$ cat config.mk
export PLATFORM = asap7
export DESIGN_NAME = pong_game_ctrl
export DESIGN_NICKNAME = d
export VERILOG_FILES = /design/src/rtl/pong_game_ctrl.sv
export SDC_FILE = /design/constraint.sdc
export NUM_CORES = 1
export LEC_CHECK = 0
export ABC_AREA = 0
export ABC_CLOCK_PERIOD_IN_PS = 410
export BUFFER_PORTS_ARGS = -buffer_cell BUFx2_ASAP7_75t_R
export CORE_ASPECT_RATIO = 0.6
export CORE_UTILIZATION = 56
export CORNER = BC
export DETAILED_ROUTE_END_ITERATION = 10
export PLACE_DENSITY_LB_ADDON = 0.12
export SLEW_MARGIN = 10
export SYNTH_ARGS = -nofsm -noshare
export SYNTH_HDL_FRONTEND = slang
export SYNTH_SLANG_ARGS = --single-unit
$ cat constraint.sdc
# times in ps, capacitances in fF
create_clock -name clk -period 410 [get_ports clk]
set_input_delay 0 -clock clk [delete_from_list [all_inputs] [get_ports clk]]
set_output_delay 0 -clock clk [all_outputs]
set_load 1 [all_outputs]
$ cat src/rtl/pong_game_ctrl.sv
// pong_game_ctrl: frame-rate Pong game state, paddles, ball and scores.
// Define PONG_AI_P2_EN to make the right paddle track the ball by itself.
module pong_game_ctrl #(
  parameter int WIDTH        = 640,
  parameter int HEIGHT       = 480,
  parameter int PADDLE_SPEED = 4,
  parameter int BALL_SPEED_X = 4,
  parameter int BALL_SPEED_Y = 2,
  parameter int WIN_SCORE    = 7,
  parameter int SERVE_FRAMES = 60
) (
  input  logic       clk,
  input  logic       rst_n,
  input  logic       frame_tick,
  input  logic       start,
  input  logic       p1_up,
  input  logic       p1_down,
  input  logic       p2_up,
  input  logic       p2_down,
  output logic [9:0] p1_paddle_pos,
  output logic [9:0] p2_paddle_pos,
  output logic [9:0] ball_x_pos,
  output logic [9:0] ball_y_pos,
  output logic [3:0] p1_score,
  output logic [3:0] p2_score,
  output logic       game_over
);

  localparam int PADDLE_X = 25;
  localparam int PADDLE_Y = 25;
  localparam int PADDLE_W = 20;
  localparam int PADDLE_H = 125;
  localparam int BALL     = 16;
  localparam int PMAX     = HEIGHT - 2*PADDLE_Y - PADDLE_H;
  localparam int BMAX_Y   = HEIGHT - BALL;
  localparam int CX       = 312;
  localparam int CY       = 232;
  localparam int P_RST    = 152;
  localparam int L_HIT    = PADDLE_X + PADDLE_W + 1;
  localparam int R_HIT    = WIDTH - PADDLE_X - PADDLE_W - BALL;
  localparam int CW       =
    (SERVE_FRAMES > 1) ? $clog2(SERVE_FRAMES) : 1;

  typedef enum logic [1:0] {
    IDLE,
    SERVE,
    PLAY,
    GAME_OVER
  } state_t;

  state_t        state_q, state_d;
  logic [9:0]    p1_q, p1_d;
  logic [9:0]    p2_q, p2_d;
  logic [9:0]    bx_q, bx_d;
  logic [9:0]    by_q, by_d;
  logic          dx_q, dx_d;
  logic          dy_q, dy_d;
  logic          sdir_q, sdir_d;
  logic          go_q, go_d;
  logic [3:0]    s1_q, s1_d;
  logic [3:0]    s2_q, s2_d;
  logic [CW-1:0] cnt_q, cnt_d;

  logic p2_u, p2_dn;

`ifdef PONG_AI_P2_EN
  int   p2_mid, b_mid;
  logic unused_p2;
  assign unused_p2 = p2_up ^ p2_down;
  assign p2_mid    = PADDLE_Y + int'(p2_q) + 62;
  assign b_mid     = int'(by_q) + 8;
  assign p2_u      = p2_mid > b_mid;
  assign p2_dn     = p2_mid < b_mid;
`else
  assign p2_u  = p2_up;
  assign p2_dn = p2_down;
`endif

  // int arithmetic keeps saturation free of 10-bit wrap
  function automatic logic [9:0] pad_step(
    input logic [9:0] pos,
    input logic       up,
    input logic       dn
  );
    int p;
    p = int'(pos);
    if (up && !dn)
      p = (p - PADDLE_SPEED < 0) ? 0 : p - PADDLE_SPEED;
    else if (dn && !up)
      p = (p + PADDLE_SPEED > PMAX) ? PMAX : p + PADDLE_SPEED;
    return 10'(p);
  endfunction

  int   bx_i, by_i, nx, ny;
  logic hit1, hit2, ndx, ndy;
  logic miss_l, miss_r;

  always_comb begin
    bx_i   = int'(bx_q);
    by_i   = int'(by_q);
    hit1   = (by_i + BALL - 1 >= PADDLE_Y + int'(p1_q)) &&
             (by_i <= PADDLE_Y + int'(p1_q) + PADDLE_H);
    hit2   = (by_i + BALL - 1 >= PADDLE_Y + int'(p2_q)) &&
             (by_i <= PADDLE_Y + int'(p2_q) + PADDLE_H);
    ny     = by_i;
    ndy    = dy_q;
    nx     = bx_i;
    ndx    = dx_q;
    miss_l = 1'b0;
    miss_r = 1'b0;
    if (dy_q) begin
      if (by_i + BALL_SPEED_Y >= BMAX_Y) begin
        ny  = BMAX_Y;
        ndy = 1'b0;
      end else begin
        ny = by_i + BALL_SPEED_Y;
      end
    end else if (by_i <= BALL_SPEED_Y) begin
      ny  = 0;
      ndy = 1'b1;
    end else begin
      ny = by_i - BALL_SPEED_Y;
    end
    if (dx_q) begin
      if (bx_i + BALL_SPEED_X >= R_HIT && hit2) begin
        nx  = R_HIT;
        ndx = 1'b0;
      end else if (bx_i + BALL_SPEED_X > WIDTH - BALL) begin
        miss_r = 1'b1;
      end else begin
        nx = bx_i + BALL_SPEED_X;
      end
    end else begin
      if (bx_i - BALL_SPEED_X <= L_HIT && hit1) begin
        nx  = L_HIT;
        ndx = 1'b1;
      end else if (bx_i < BALL_SPEED_X) begin
        miss_l = 1'b1;
      end else begin
        nx = bx_i - BALL_SPEED_X;
      end
    end
  end

  always_comb begin
    state_d = state_q;
    p1_d    = p1_q;
    p2_d    = p2_q;
    bx_d    = bx_q;
    by_d    = by_q;
    dx_d    = dx_q;
    dy_d    = dy_q;
    sdir_d  = sdir_q;
    s1_d    = s1_q;
    s2_d    = s2_q;
    cnt_d   = cnt_q;
    if (frame_tick) begin
      unique case (state_q)
        IDLE: begin
          if (start) begin
            state_d = SERVE;
            sdir_d  = 1'b1;
            cnt_d   = '0;
          end
        end
        SERVE: begin
          p1_d = pad_step(p1_q, p1_up, p1_down);
          p2_d = pad_step(p2_q, p2_u, p2_dn);
          bx_d = 10'(CX);
          by_d = 10'(CY);
          if (cnt_q == CW'(SERVE_FRAMES - 1)) begin
            state_d = PLAY;
            dx_d    = sdir_q;
            dy_d    = 1'b1;
          end else begin
            cnt_d = cnt_q + CW'(1);
          end
        end
        PLAY: begin
          p1_d = pad_step(p1_q, p1_up, p1_down);
          p2_d = pad_step(p2_q, p2_u, p2_dn);
          bx_d = 10'(nx);
          by_d = 10'(ny);
          dx_d = ndx;
          dy_d = ndy;
          // a miss re-centres the ball and serves toward the loser
          if (miss_r || miss_l) begin
            bx_d  = 10'(CX);
            by_d  = 10'(CY);
            cnt_d = '0;
            if (miss_r) begin
              s1_d   = s1_q + 4'd1;
              sdir_d = 1'b1;
            end else begin
              s2_d   = s2_q + 4'd1;
              sdir_d = 1'b0;
            end
            if ((miss_r && s1_d == 4'(WIN_SCORE)) ||
                (miss_l && s2_d == 4'(WIN_SCORE)))
              state_d = GAME_OVER;
            else
              state_d = SERVE;
          end
        end
        GAME_OVER: begin
          bx_d = 10'(CX);
          by_d = 10'(CY);
          if (start) begin
            state_d = SERVE;
            s1_d    = '0;
            s2_d    = '0;
            sdir_d  = 1'b1;
            cnt_d   = '0;
          end
        end
        default: state_d = IDLE;
      endcase
    end
    go_d = (state_d == GAME_OVER);
  end

  always_ff @(posedge clk or negedge rst_n) begin
    if (!rst_n) begin
      state_q <= IDLE;
      p1_q    <= 10'(P_RST);
      p2_q    <= 10'(P_RST);
      bx_q    <= 10'(CX);
      by_q    <= 10'(CY);
      dx_q    <= 1'b1;
      dy_q    <= 1'b1;
      sdir_q  <= 1'b1;
      go_q    <= 1'b0;
      s1_q    <= '0;
      s2_q    <= '0;
      cnt_q   <= '0;
    end else begin
      state_q <= state_d;
      p1_q    <= p1_d;
      p2_q    <= p2_d;
      bx_q    <= bx_d;
      by_q    <= by_d;
      dx_q    <= dx_d;
      dy_q    <= dy_d;
      sdir_q  <= sdir_d;
      go_q    <= go_d;
      s1_q    <= s1_d;
      s2_q    <= s2_d;
      cnt_q   <= cnt_d;
    end
  end

  assign p1_paddle_pos = p1_q;
  assign p2_paddle_pos = p2_q;
  assign ball_x_pos    = bx_q;
  assign ball_y_pos    = by_q;
  assign p1_score      = s1_q;
  assign p2_score      = s2_q;
  assign game_over     = go_q;

endmodule

# Word level (Yosys, flattened, before mapping)

Cells that the tools add are included.

Register bits after elaboration: 60
Bits of input ports: 8
Output and inout port bits: 49
Word-level logic and storage cells: 154

$add $sub $neg: 17
Order comparisons: 14
Equal/unequal tests: 14
Multiplexer cells: 63
Reduce and logical (&&, ||, !) cells: 34

Operators by type and width:

| cell                                                                     | number |
|---|---|
| 10-bit two-way mux                                                       | 18 |
| 4-bit two-way mux                                                        | 11 |
| 10-bit one-hot mux with 2 select lines                                   | 2 |
| 10-bit by 3-bit adder with 11-bit output (second input constant)         | 3 |
| 10-bit by 3-bit subtractor with 11-bit output (second input constant)    | 3 |
| 11-bit by 7-bit adder with 12-bit output (second input constant)         | 2 |
| 12-bit >= comparator                                                     | 2 |
| 10-bit by 12-bit <= comparator with 1-bit output                         | 2 |
| 5-bit by 10-bit adder with 11-bit output (first input constant)          | 2 |
| 11-bit by 9-bit > comparator with 1-bit output (second input constant)   | 2 |
| 11-bit by 1-bit < comparator with 1-bit output (second input constant)   | 2 |
| 6-bit two-way mux                                                        | 3 |
| 6-bit one-hot mux with 3 select lines                                    | 1 |
| 1-bit two-way mux                                                        | 17 |
| 4-bit one-hot mux with 2 select lines                                    | 2 |
| 4-bit AND reduction                                                      | 4 |
| 2-bit nonzero test                                                       | 6 |
| 11-bit by 1-bit subtractor with 12-bit output (second input constant)    | 1 |
| 10-bit by 2-bit adder with 11-bit output (second input constant)         | 1 |
| 10-bit by 5-bit adder with 11-bit output (second input constant)         | 1 |
| 11-bit by 10-bit >= comparator with 1-bit output (second input constant) | 1 |
| 11-bit by 9-bit >= comparator with 1-bit output (second input constant)  | 1 |
| 11-bit by 10-bit > comparator with 1-bit output (second input constant)  | 1 |
| 11-bit by 7-bit <= comparator with 1-bit output (second input constant)  | 1 |
| other kinds (22)                                                         | 53 |

# Longest topological paths before layout

Gate-level depths: netlist (run 1).

Depth after elaboration: 19
Depth in mapped cells: 16
Depth with buffers taken out: 14

# Least setup slack after synthesis (run 1)

OpenSTA, ideal clock, no wires.

Path type: reg-to-reg
From: register p2_q[3] (netlist: p2_paddle_pos[3])
To: register s2_q[2] (netlist: p2_score[2])
Setup time: 14.7 ps
Arrival: 399.7 ps
Data required time: 395.3 ps
Slack: -4.3 ps
Stages on the path, launching flop included: 17
Buffers on the path: 3
Period minus slack after synthesis: 414.3 ps
Path through: DFFASRHQNx1 BUFx3 AND2x2 OR3x1 OR2x2 BUFx2 FAx1 AO21x1 OR2x2 OA211x2 AND3x1 OA31x2 AO21x1 BUFx3 OA211x2 XNOR2x2 AND2x2

Cells in the longest elaborated chain, start to end: 13
Elaborated cells between the ends (all ways): 17
Those cells by class: add/sub: 2; order compare: 2; eq/ne: 1; mux: 8; reduce/logical: 4

Ends and longest elaborated chain:

| element                                          | RTL line | text |
|---|---|---|
| start: declaration                               | 53       | `logic [9:0] p2_q, p2_d;` |
| start signal: assignment                         | 226      | `p2_q <= 10'(P_RST);` |
| start signal: assignment                         | 239      | `p2_q <= p2_d;` |
| 5-bit by 10-bit adder with 11-bit output *       | 103, 104 |  |
| 11-bit by 7-bit adder with 12-bit output         | 104      | `(by_i <= PADDLE_Y + int'(p2_q) + PADDLE_H);` |
| 10-bit by 12-bit <= comparator with 1-bit output | 104      |  |
| 1-bit logical AND *                              | 103      | `hit2 = (by_i + BALL - 1 >= PADDLE_Y + int'(p2_q)) &&` |
| 1-bit logical AND *                              | 125      | `if (bx_i + BALL_SPEED_X >= R_HIT && hit2) begin` |
| 1-bit two-way mux *                              | 125      |  |
| 1-bit two-way mux *                              | 124      | `if (dx_q) begin` |
| 4-bit two-way mux                                | 191      | `if (miss_r) begin` |
| 4-bit two-way mux                                | 187      | `if (miss_r \|\| miss_l) begin` |
| 4-bit two-way mux                                | 158      | `unique case (state_q)` |
| 4-bit two-way mux                                | 157      | `if (frame_tick) begin` |
| 4-bit two-way mux                                | 187      |  |
| 4-bit one-hot mux with 2 select lines            | 158      |  |
| end signal: assignment                           | 234      | `s2_q <= '0;` |
| end signal: assignment                           | 247      | `s2_q <= s2_d;` |
| end: declaration                                 | 61       | `logic [3:0] s2_q, s2_d;` |

Every way passes the cells marked *; elsewhere a longest branch is shown, timed or not. The select of a mux whose other input is x is not followed.
A chain may end at the register's enable or synchronous reset.

# Final worst setup path (run 1)

From: register p2_q[3] (netlist: p2_paddle_pos[3])
To: register go_q (netlist: game_over)

Elaborated cells between the ends (all ways): 27
Those cells by class: add/sub: 2; order compare: 2; eq/ne: 3; mux: 14; reduce/logical: 6

RTL lines:

| element                                          | RTL line | text |
|---|---|---|
| 5-bit by 10-bit adder with 11-bit output *       | 103, 104 |  |
| 11-bit by 7-bit adder with 12-bit output         | 104      |  |
| 10-bit by 12-bit <= comparator with 1-bit output | 104      |  |
| 1-bit logical AND *                              | 103      |  |
| 1-bit logical AND *                              | 125      |  |
| 1-bit two-way mux *                              | 125      |  |
| 1-bit two-way mux *                              | 124      |  |
| 1-bit logical OR *                               | 187      |  |
| 2-bit two-way mux *                              | 187      |  |
| 2-bit one-hot mux with 3 select lines *          | 158      |  |
| 2-bit two-way mux *                              | 157      |  |
| named net state_d[0]                             | 51       | `state_t state_q, state_d;` |
| 2-bit equality test *                            | 219      | `go_d = (state_d == GAME_OVER);` |
| named net go_d                                   | 59       | `logic go_q, go_d;` |
| end signal: assignment                           | 245      | `go_q <= go_d;` |
| end: declaration                                 | 59       |  |

The timed path passes the listed nets; every way through them passes the cells marked *. The select of a mux whose other input is x is not followed.

==> out/metrics.cfg, run 1 <==
[floorplanning]
fp-row-count = 35
start_util = 0.577
fp.dieW_um = 18.2
die_h_um = 11.7
die-area_um2 = 213
io_pins = 57
core_um2 = 153

[routing]
wl_m4_um = 323
ant_nets = 0
vias = 7618
route.detailed.drc = 0
wirelength_um = 2130
routedLengthm2_um = 860
avgRoutedWirePerCell_um = 2.30
wl_m3_um = 913
top_layer = M5
dr.pass1.iters = 4
vias_per_cell = 8.23
drt_iter0_drc = 194

[layout]
num-fill-cells = 825
fin_area_um2 = 97.4
layout_common_cells = INVx1, AO21x1, BUFx2, DFFASRHQNx1, TIEHIx1
drive_gt1_frac = 0.361
nNetsFinal = 860
final_common_cell = INVx1
stdcell_count = 926
antenna_cells = 0
syn_to_final_growth_pct = 10.6

[timing]
post-route-period-util = 0.979
drv_slew = 0
slew_headroom = 0.270
fmaxAchievable_mhz = 2490
rsz0062_at_grt = false
fin_skew_ps = 3.37
fin_ws_ps = 8.67
fin_setup_tns_ps = 0
hold_viol = 0
setup_viol = 0
worst_pin_slew_ps = 234
period_minus_slack_ps = 401

[clock_tree]
clk_latency_ps = 48
cts.path.max_buffers = 2
cts_inserted_buffers = 9
cts_root_buf = BUFx4
cts_tree = built
postCtsSetupBuffers = 0
cts_repair_resize_count = 0
htree_levels = 3
clk_pin_slew_ps = 16
hold_buffers = 12
clock-sinks = 57

[global_route]
grt_pass1_wl_um = 3360
grt_pass1_vias = 6614
grt_overflow = 0
grt_max_degree = 58
track_usage = 0.121

[run]
maxCapViolCount = 0

[critical_path]
critical_path_arrival_ps = 435
rrSetupSlack_ps = 9
crit_path_max_fanout = 11
critPathRequiredTime_ps = 444
rr_worst_depth = 15
reg2reg_to = game_over
r2r-start = p2_paddle_pos[3]
end_kind = register
start_kind = register
path_class = reg2reg

[pwr]
p_sw_frac = 0.438
clkPwrFrac = 0.117
power_frac_seq = 0.207
ir_worst_vdd_mv = 6.45
p_sw_w = 0.000667
p_per_area_nw_per_um2 = 15600
p_leak_nw = 62.1
p_int_w = 0.000856
p_comb_frac = 0.676

[placement]
place_congestion = 0.581
numPlacedInstances = 898
port_buffers = 53
place_area_um2 = 94.8
dp_hpwl_um = 1630
pre_cts_ws_ps = 21.5

[hold_path]
hp-class = in2async

[synthesis]
ys_seq_area_frac = 0.245
synth-seq-cells = 57
synthFlopType = DFFASRHQNx1
avgSynthCellArea_um2 = 0.118
ys_warn_count = 1
syn_area_um2 = 88.1
ys_types = 44
synthArstFlopShare = 1.00
syn_inst = 744

[outcome]
status = complete, no violations

## state kept, by name, summed over array words and instances, names as in the netlist
| signal | cells |
|---|---|
| p1_score | 4 |
| dx_q | 1 |
| p1_paddle_pos | 9 |
| game_over | 1 |
| p2_paddle_pos | 9 |
| ball_x_pos | 10 |
| state_q | 2 |
| ball_y_pos | 9 |
| sdir_q | 1 |
| dy_q | 1 |
| p2_score | 4 |
| cnt_q | 6 |
## critical path, cell delays in order (launching register included)
cell and delay, ps:
DFFASRHQNx1 52, AND2x2 24, OR3x1 26, OR2x2 24, FAx1 38, AO21x1 24
OR2x2 17, OA211x2 25, AND3x1 15, OA31x2 21, AO21x1 36, BUFx3 25
NAND2x1 9, AO221x1 21, BUFx2 14, AND2x2 14
## synthesized netlist by cell type (4+ instances only)
cell / count / share of area
INVx1: 81 / 0.040
AND4x1: 13 / 0.015
AOI21x1: 13 / 0.017
MAJx2: 6 / 0.0089
AOI211x1: 4 / 0.0079
AOI221x1: 4 / 0.0093
OR2x2: 32 / 0.032
BUFx3: 8 / 0.0079
AO221x1: 12 / 0.020
OAI22x1: 5 / 0.0083
OR4x1: 9 / 0.010
OA211x2: 28 / 0.037
OR3x1: 40 / 0.040
AND5x1: 4 / 0.0053
NOR2x1: 22 / 0.022
OR5x1: 5 / 0.0066
AO32x1: 18 / 0.024
BUFx2: 48 / 0.040
OA22x2: 7 / 0.012
AO21x1: 70 / 0.070
OA21x2: 47 / 0.054
DFFASRHQNx1: 57 / 0.25
AND2x2: 33 / 0.033
AO22x1: 5 / 0.0075
OAI21x1: 23 / 0.030
AOI22x1: 5 / 0.0083
XNOR2x2: 29 / 0.053
XOR2x2: 4 / 0.0073
AND3x1: 45 / 0.045
NAND2x1: 44 / 0.044
## worst max-delay path by stage
stage	startpoint	end	slack [ps]	depth (start not counted)
global route	p2_paddle_pos[3]	game_over	1	15
floorplan	p2_paddle_pos[3]	p2_score[2]	2	16
global placement	p2_paddle_pos[3]	p2_score[2]	28	14
CTS	p2_paddle_pos[3]	game_over	14	15
finish	p2_paddle_pos[3]	game_over	9	15
detailed placement	p2_paddle_pos[3]	cnt_q[4]	22	13
## layout make-up
class,count,area [µm²],area share
clock buffer,12,1.40,0.0144
clock inverter,4,0.306,0.00314
inverter,83,3.66,0.0376
multi-input combinational,545,58.4,0.599
sequential,57,21.6,0.222
tap,70,2.04,0.0210
tie,60,2.62,0.0270
timing repair buffer,95,7.36,0.0756
## cells by family (layout without fill, tap and decap cells)
| group | after synthesis | in the layout | share of synthesized area |
|---|---|---|---|
| compound gates | 251 | 251 | 0.326 |
| xor+xnor | 34 | 34 | 0.0621 |
| simple gates | 253 | 253 | 0.263 |
| other cells | 2 | 60 | 0.000993 |
| fa+ha+maj | 7 | 7 | 0.0113 |
| buf+inv | 140 | 194 | 0.0909 |
| flops | 57 | 57 | 0.245 |
## through the flow
stage	hold slack (ps)	power, W	util
3_5_place_dp	32.7	0.00134	0.621
2_1_floorplan	-25.8	0.00121	-
6_report	5.78	0.00152	0.638
4_1_cts	3.62	0.00152	0.638
3_3_place_gp	32.3	0.00132	0.621
5_1_grt	5.03	0.00157	0.638
## power groups by stage
stage               clock network [W]  logic [W]  registers, W
floorplan                           0   0.000932      0.000278
global placement                    0    0.00101      0.000317
detailed placement                  0    0.00102      0.000319
CTS                          0.000178    0.00102      0.000315
global route                 0.000184    0.00107      0.000320
finish                       0.000178    0.00103      0.000315
## routing by layer
layer,GRT usage,vias up
M4,0.0403,43
M7,0,-
M3,0.207,657
M5,0.0169,0
M1,-,2799
M6,0,0
M2,0.331,4119
Power figures use the tool's default switching activity.
==> run 2, diff against run 1 <==
--- a/config.mk
+++ b/config.mk
@@ -7,7 +7,7 @@
 export LEC_CHECK = 0
 export ABC_AREA = 0
 export ABC_CLOCK_PERIOD_IN_PS = 410
-export BUFFER_PORTS_ARGS = -buffer_cell BUFx2_ASAP7_75t_R
+export BUFFER_PORTS_ARGS = -buffer_cell BUFx4_ASAP7_75t_R
 export CORE_ASPECT_RATIO = 0.6
 export CORE_UTILIZATION = 56
 export CORNER = BC
==> run 2 against run 1 <==
Sequential power barely moved. Clock-buffer cell count rose by 1. Wire length rose by 1.8%. Design area rose by 2.1%. Largest cell class unchanged. Maximum frequency rose by 0.49%. Core utilization rose by 1.4 points. Critical endpoint unchanged. Sequential share of layout area fell by 0.46 points. Non-clock buffer count rose by 4. First-iteration DRC count rose by 56%. Flip-flop and latch count did not move.
==> out/metrics.cfg, run 2 (synthesis gave the netlist of run 1 again) <==
[floorplanning]
die-area_um2 = 213  ; unchanged
core_um2 = 153  ; unchanged
start_util = 0.577  ; unchanged
fp.dieW_um = 18.2  ; unchanged
io_pins = 57  ; unchanged
fp-row-count = 35  ; unchanged
die_h_um = 11.7  ; unchanged

[routing]
avgRoutedWirePerCell_um = 2.33  ; was 2.30 µm
route.detailed.drc = 0  ; unchanged
wirelength_um = 2170  ; was 2130 µm
vias = 7763  ; was 7618
vias_per_cell = 8.35  ; was 8.23
drt_iter0_drc = 302  ; was 194
ant_nets = 0  ; unchanged
dr.pass1.iters = 4  ; unchanged

[global_route]
grt_pass1_wl_um = 3410  ; was 3360 µm
grt_use_m4 = 0.0470  ; was 0.0403
grt_max_degree = 41  ; was 58
busiest_layer = M2  ; unchanged
grt_util_m3 = 0.208  ; was 0.207
grt_overflow = 0  ; unchanged
track_usage = 0.123  ; was 0.121
use_m2 = 0.335  ; was 0.331
grt_pass1_vias = 6680  ; was 6614

[timing]
slew_headroom = 0.537  ; was 0.270
fin_skew_ps = 3.46  ; was 3.37 ps
setup_viol = 0  ; unchanged
fmaxAchievable_mhz = 2500  ; was 2490 MHz
period_minus_slack_ps = 399  ; was 401 ps
rsz0062_at_grt = false  ; unchanged
post-route-period-util = 0.974  ; was 0.979
drv_slew = 0  ; unchanged
hold_viol = 0  ; unchanged
whs_ps = 1.85  ; was 5.78 ps
worst_pin_slew_ps = 148  ; was 234 ps

[pwr]
p_int_w = 0.000901  ; was 0.000856 W
power_frac_seq = 0.200  ; was 0.207
p_sw_frac = 0.425  ; was 0.438
p_sw_w = 0.000666  ; was 0.000667 W
p_comb_frac = 0.678  ; was 0.676
clkPwrFrac = 0.122  ; was 0.117
p_per_area_nw_per_um2 = 15800  ; was 15600 nW/µm²
ir_worst_vdd_mv = 5.80  ; was 6.45 mV
p_leak_nw = 65.1  ; was 62.1 nW

[clock_tree]
cts_inserted_buffers = 9  ; unchanged
clk_latency_ps = 47  ; was 48 ps
cts_root_buf = BUFx4  ; unchanged
cts_tree = built  ; unchanged
clk_pin_slew_ps = 17  ; was 16 ps
htree_levels = 3  ; unchanged
clock-sinks = 57  ; unchanged
cts.path.max_buffers = 2  ; unchanged

[layout]
layout_common_cells = INVx1, AO21x1, BUFx4, DFFASRHQNx1, TIEHIx1  ; was INVx1, AO21x1, BUFx2, DFFASRHQNx1, TIEHIx1
fin_area_um2 = 99.4  ; was 97.4 µm²
final_common_cell = INVx1  ; unchanged
syn_to_final_growth_pct = 12.9  ; was 10.6%
drive_gt1_frac = 0.365  ; was 0.361
largest_reg_flops = 10  ; unchanged
num-fill-cells = 833  ; was 825
antenna_cells = 0  ; unchanged
nNetsFinal = 864  ; was 860

[critical_path]
path_class = reg2reg  ; unchanged
max_stage_delay_ps = 50  ; was 52 ps
cp_top_family = simple AND/OR/NAND/NOR gates  ; unchanged
crit_path_max_fanout = 11  ; unchanged
reg2reg_to = game_over  ; unchanged
slowest_stage = DFFASRHQNx1  ; unchanged
crit_cells = 16  ; was 15
critical_path.endpoint = game_over  ; unchanged
end_kind = register  ; unchanged
path_cells = AND2x2, OR3x1, OR2x2, FAx1, BUFx3, AO21x1, OR2x2, OA211x2, AND3x1, OA31x2, AO21x2, BUFx3, NAND2x1, AO221x1, BUFx2, AND2x2  ; was AND2x2, OR3x1, OR2x2, FAx1, AO21x1, OR2x2, OA211x2, AND3x1, OA31x2, AO21x1, BUFx3, NAND2x1, AO221x1, BUFx2, AND2x2
start_kind = register  ; unchanged
rr_worst_depth = 16  ; was 15
critical_path_arrival_ps = 433  ; was 435 ps
crit_buf_inv = 3  ; was 2
startpoint = p2_paddle_pos[3]  ; unchanged
critPathRequiredTime_ps = 444  ; about the same
r2r-start = p2_paddle_pos[3]  ; unchanged
rrSetupSlack_ps = 11  ; was 9 ps

[placement]
place_congestion = 0.595  ; was 0.581
dp_hpwl_um = 1610  ; was 1630 µm
place_area_um2 = 96.5  ; was 94.8 µm²
port_buffers = 53  ; unchanged

[run]
maxCapViolCount = 0  ; unchanged

[outcome]
status = complete, no violations  ; unchanged

[hold_path]
min_path_cells = 4
hp-class = in2reg  ; was in2async

run 2: cell types whose count changed in the layout (fill, tap and decap cells not counted):
cell and delta:
AO21x1 -1, INVx3 -2, BUFx12 +1, INVx4 +1
BUFx2 -52, AO21x2 +1, BUFx4 +53, BUFx3 +3
run 2: final cells by class:
cell class	instances	area [µm²]	share of cell area
Inverter	83	3.66	0.0368
Timing Repair Buffer	99	9.24	0.0930
Clock buffer	13	1.63	0.0164
Tie cell	60	2.62	0.0264
Multi-Input combinational cell	545	58.4	0.587
Clock inverter	3	0.248	0.00249
Sequential cell	57	21.6	0.217
Tap cell	70	2.04	0.0205
run 2: through the flow:
step	cells	utilization	setup WS, ps	power, W	TNS [ps]
floorplan	802	-	1.99	0.00121	0
global route	930	0.652	3.22	0.00162	0
finish	930	0.652	10.6	0.00157	0
detailed placement	900	0.632	-4.28	0.00136	-8.25
CTS	930	0.652	5.88	0.00156	0
global placement	900	0.632	4.72	0.00135	0
run 2: worst min path at each step:
stage,slack [ps],from,endpoint
after floorplan,-26,rst_n,ball_x_pos[3]
after global placement,26,rst_n,p2_paddle_pos[2]
after detailed placement,26,rst_n,p2_paddle_pos[2]
after CTS,0.5,p2_down,p2_paddle_pos[5]
after global routing,2,p1_up,p1_paddle_pos[9]
final,2,p1_up,p1_paddle_pos[9]
run 2: power by group through the flow:
stage	sequential [W]	combinational, W	clock (W)
after floorplan	0.000278	0.000932	0
after global placement	0.000315	0.00104	0
after detailed placement	0.000317	0.00105	0
after CTS	0.000312	0.00106	0.000192
after global routing	0.000318	0.00110	0.000198
final	0.000313	0.00106	0.000192
run 2: metal layers:
metal | routed length (µm) | vias to the layer above
M1 | - | 2807
M2 | 848 | 4169
M3 | 910 | 734
M4 | 376 | 51
M5 | 32 | 2
M6 | 0 | 0
M7 | 0 | -
run 2: worst reg2reg max path, stage delays in order (launching register included):
cell and delay [ps]:
DFFASRHQNx1 50, AND2x2 24, OR3x1 26, OR2x2 25, FAx1 34, BUFx3 21, AO21x1 18, OR2x2 17
OA211x2 24, AND3x1 14, OA31x2 21, AO21x2 30, BUFx3 23, NAND2x1 9, AO221x1 21, BUFx2 15
AND2x2 14
run 2: repair_timing:
item / CTS / global route
setup endpoints to repair: 10 / 3
hold buffers: 13 / 0
setup buffers: 1 / 0
resized for setup: 0 / 1
hold endpoints to repair: 59 / 0
pin swaps: 1 / 0
==> run 3, diff against run 2 <==
--- a/config.mk
+++ b/config.mk
@@ -11,6 +11,8 @@
 export CORE_ASPECT_RATIO = 0.6
 export CORE_UTILIZATION = 56
 export CORNER = BC
+export CTS_BUF_LIST = BUFx8_ASAP7_75t_R
+export CTS_CLUSTER_SIZE = 28
 export DETAILED_ROUTE_END_ITERATION = 10
 export PLACE_DENSITY_LB_ADDON = 0.12
 export SLEW_MARGIN = 10
==> run 3 against run 2 <==
Clock power increased by 9%. Clock skew decreased by 0.43 ps. Worst setup slack improved by 5.9 ps. Combinational power about the same. Maximum frequency increased by 1.5%. Power increased by 1.0%. Die area unchanged. First-iteration DRC count decreased by 20%.
==> out/metrics.cfg, run 3 (synthesis gave the netlist of run 1 again) <==
[outcome]
status = complete, no violations  ; unchanged

[global_route]
grt_pass1_wl_um = 3360  ; was 3410 µm
grt_max_degree = 33  ; was 41
grt_overflow = 0  ; unchanged
track_usage = 0.121  ; was 0.123
grt_pass1_vias = 6605  ; was 6680

[timing]
post-route-period-util = 0.960  ; was 0.974
rsz0062_at_grt = false  ; unchanged
drv_slew = 0  ; unchanged
hold_viol = 0  ; unchanged
slew_headroom = 0.611  ; was 0.537
whs_ps = 6.51  ; was 1.85 ps
fin_skew_ps = 3.03  ; was 3.46 ps
period_minus_slack_ps = 393  ; was 399 ps
fin_setup_tns_ps = 0  ; unchanged
setup_viol = 0  ; unchanged
worst_pin_slew_ps = 124  ; was 148 ps
fmaxAchievable_mhz = 2540  ; was 2500 MHz

[critical_path]
end_kind = register  ; unchanged
crit_path_max_fanout = 11  ; unchanged
startpoint = p2_paddle_pos[3]  ; unchanged
start_kind = register  ; unchanged
max_stage_delay_ps = 49  ; was 50 ps
critical_path.endpoint = p2_score[2]  ; was game_over
r2r-start = p2_paddle_pos[3]  ; unchanged
reg2reg_to = p2_score[2]  ; was game_over
path_class = reg2reg  ; unchanged
path_cells = AND2x2, OR3x1, OR2x2, FAx1, BUFx3, AO21x1, OR2x2, OA211x2, AND3x1, OA31x2, AO21x2, OA211x2, XNOR2x2, AND2x2  ; was AND2x2, OR3x1, OR2x2, FAx1, BUFx3, AO21x1, OR2x2, OA211x2, AND3x1, OA31x2, AO21x2, BUFx3, NAND2x1, AO221x1, BUFx2, AND2x2
slowest_stage = DFFASRHQNx1  ; unchanged
rr_worst_depth = 14  ; was 16
critPathRequiredTime_ps = 437  ; was 444 ps
rrSetupSlack_ps = 17  ; was 11 ps
critical_path_arrival_ps = 421  ; was 433 ps

[clock_tree]
cts_tree = built  ; unchanged
clk_latency_ps = 41  ; was 47 ps
cts_inserted_buffers = 9  ; unchanged
cts_root_buf = BUFx8  ; was BUFx4
clock-sinks = 57  ; unchanged
clk_pin_slew_ps = 11  ; was 17 ps
cts.path.max_buffers = 2  ; unchanged
htree_levels = 3  ; unchanged

[routing]
drt_iter0_drc = 241  ; was 302
vias_per_cell = 8.36  ; was 8.35
ant_nets = 0  ; unchanged
top_layer = M6
avgRoutedWirePerCell_um = 2.31  ; was 2.33 µm
routedLengthm2_um = 856  ; was 848 µm
wirelength_um = 2130  ; was 2170 µm
route.detailed.drc = 0  ; unchanged
dr.pass1.iters = 4  ; unchanged
wl_m4_um = 352  ; was 376 µm
vias = 7725  ; was 7763
wl_m3_um = 892  ; was 910 µm

[floorplanning]
core_um2 = 153  ; unchanged
die_h_um = 11.7  ; unchanged
io_pins = 57  ; unchanged
fp-row-count = 35  ; unchanged
die-area_um2 = 213  ; unchanged
fp.dieW_um = 18.2  ; unchanged
start_util = 0.577  ; unchanged

[pwr]
p_leak_nw = 65.2  ; was 65.1 nW
ir_worst_vdd_mv = 5.81  ; was 5.80 mV
p_per_area_nw_per_um2 = 15900  ; was 15800 nW/µm²

[placement]
dp_hpwl_um = 1610  ; unchanged
port_buffers = 53  ; unchanged
numPlacedInstances = 900  ; unchanged
place_congestion = 0.595  ; unchanged

[run]
maxCapViolCount = 0  ; unchanged

[layout]
antenna_cells = 0  ; unchanged
drive_gt1_frac = 0.361  ; was 0.365
final_common_cell = INVx1  ; unchanged
layout_common_cells = INVx1, AO21x1, DFFASRHQNx1, TIEHIx1, BUFx4  ; was INVx1, AO21x1, BUFx4, DFFASRHQNx1, TIEHIx1
largest_reg_flops = 10  ; unchanged
stdcell_count = 924  ; was 930
syn_to_final_growth_pct = 12.7  ; was 12.9%
nNetsFinal = 858  ; was 864

[hold_path]
hp-class = in2reg  ; unchanged

## run 3: changes by cell type in the layout (fill, tap and decap cells not counted), sizes merged
cell  previous run  this run
INV             86        89
BUF            112       103
## run 3: repair_timing
item                       4_1_cts  5_1_grt
cloned                           0        0
hold endpoints to repair        46        0
gates resized for setup          0        2
hold buffers                     7        0
setup buffers                    1        0
setup endpoints to repair        9        2
pin swaps                        1        0
## run 3: report_power, final
part | total, W | switching (W) | internal [W]
Sequential | 0.000314 | 0.0000741 | 0.000240
Clock | 0.000209 | 0.0000932 | 0.000116
Combinational | 0.00106 | 0.000501 | 0.000558
## run 3: metal layers
metal | vias to the layer above | global-route usage
M6 | 0 | 0
M2 | 4160 | 0.337
M4 | 48 | 0.0396
M1 | 2795 | -
M7 | - | 0
M3 | 718 | 0.203
M5 | 4 | 0.0156
## run 3: metrics by stage
stage,power (W),setup WS (ps),area [µm²],utilization
6_report,0.00158,16.5,99.3,0.651
5_1_grt,0.00164,12.3,99.3,0.651
4_1_cts,0.00158,9.14,99.3,0.651
3_5_place_dp,0.00136,-4.28,96.5,0.632
3_3_place_gp,0.00135,4.72,96.5,0.632
2_1_floorplan,0.00121,1.99,90.7,-
## run 3: area by class of cell
| cell class | instances | area, µm² |
|---|---|---|
| inverter | 83 | 3.66 |
| sequential | 57 | 21.6 |
| fill | 835 | 53.3 |
| clock inverter | 6 | 0.408 |
| timing repair buffer | 93 | 8.81 |
| tap | 70 | 2.04 |
| tie | 60 | 2.62 |
| multi-input combinational | 545 | 58.4 |
| clock buffer | 10 | 1.75 |
## run 3: worst min path at each step
stage	start	to	slack, ps	depth (start not counted)
after detailed placement	rst_n	p2_paddle_pos[2]	26	1
after floorplan	rst_n	ball_x_pos[3]	-26	0
after CTS	p2_down	p2_paddle_pos[8]	4	4
after global placement	rst_n	p2_paddle_pos[2]	26	1
final	p2_down	p2_paddle_pos[8]	7	4
after global routing	p2_down	p2_paddle_pos[8]	7	4
## run 3: worst max-delay path, delay by kind of cell, from the launching register on
kind	cells	cell delay, ps
buf+inv	1	21
simple gates	6	120
xor+xnor	1	22
compound gates	5	129
flops	1	49
fa+ha+maj	1	34
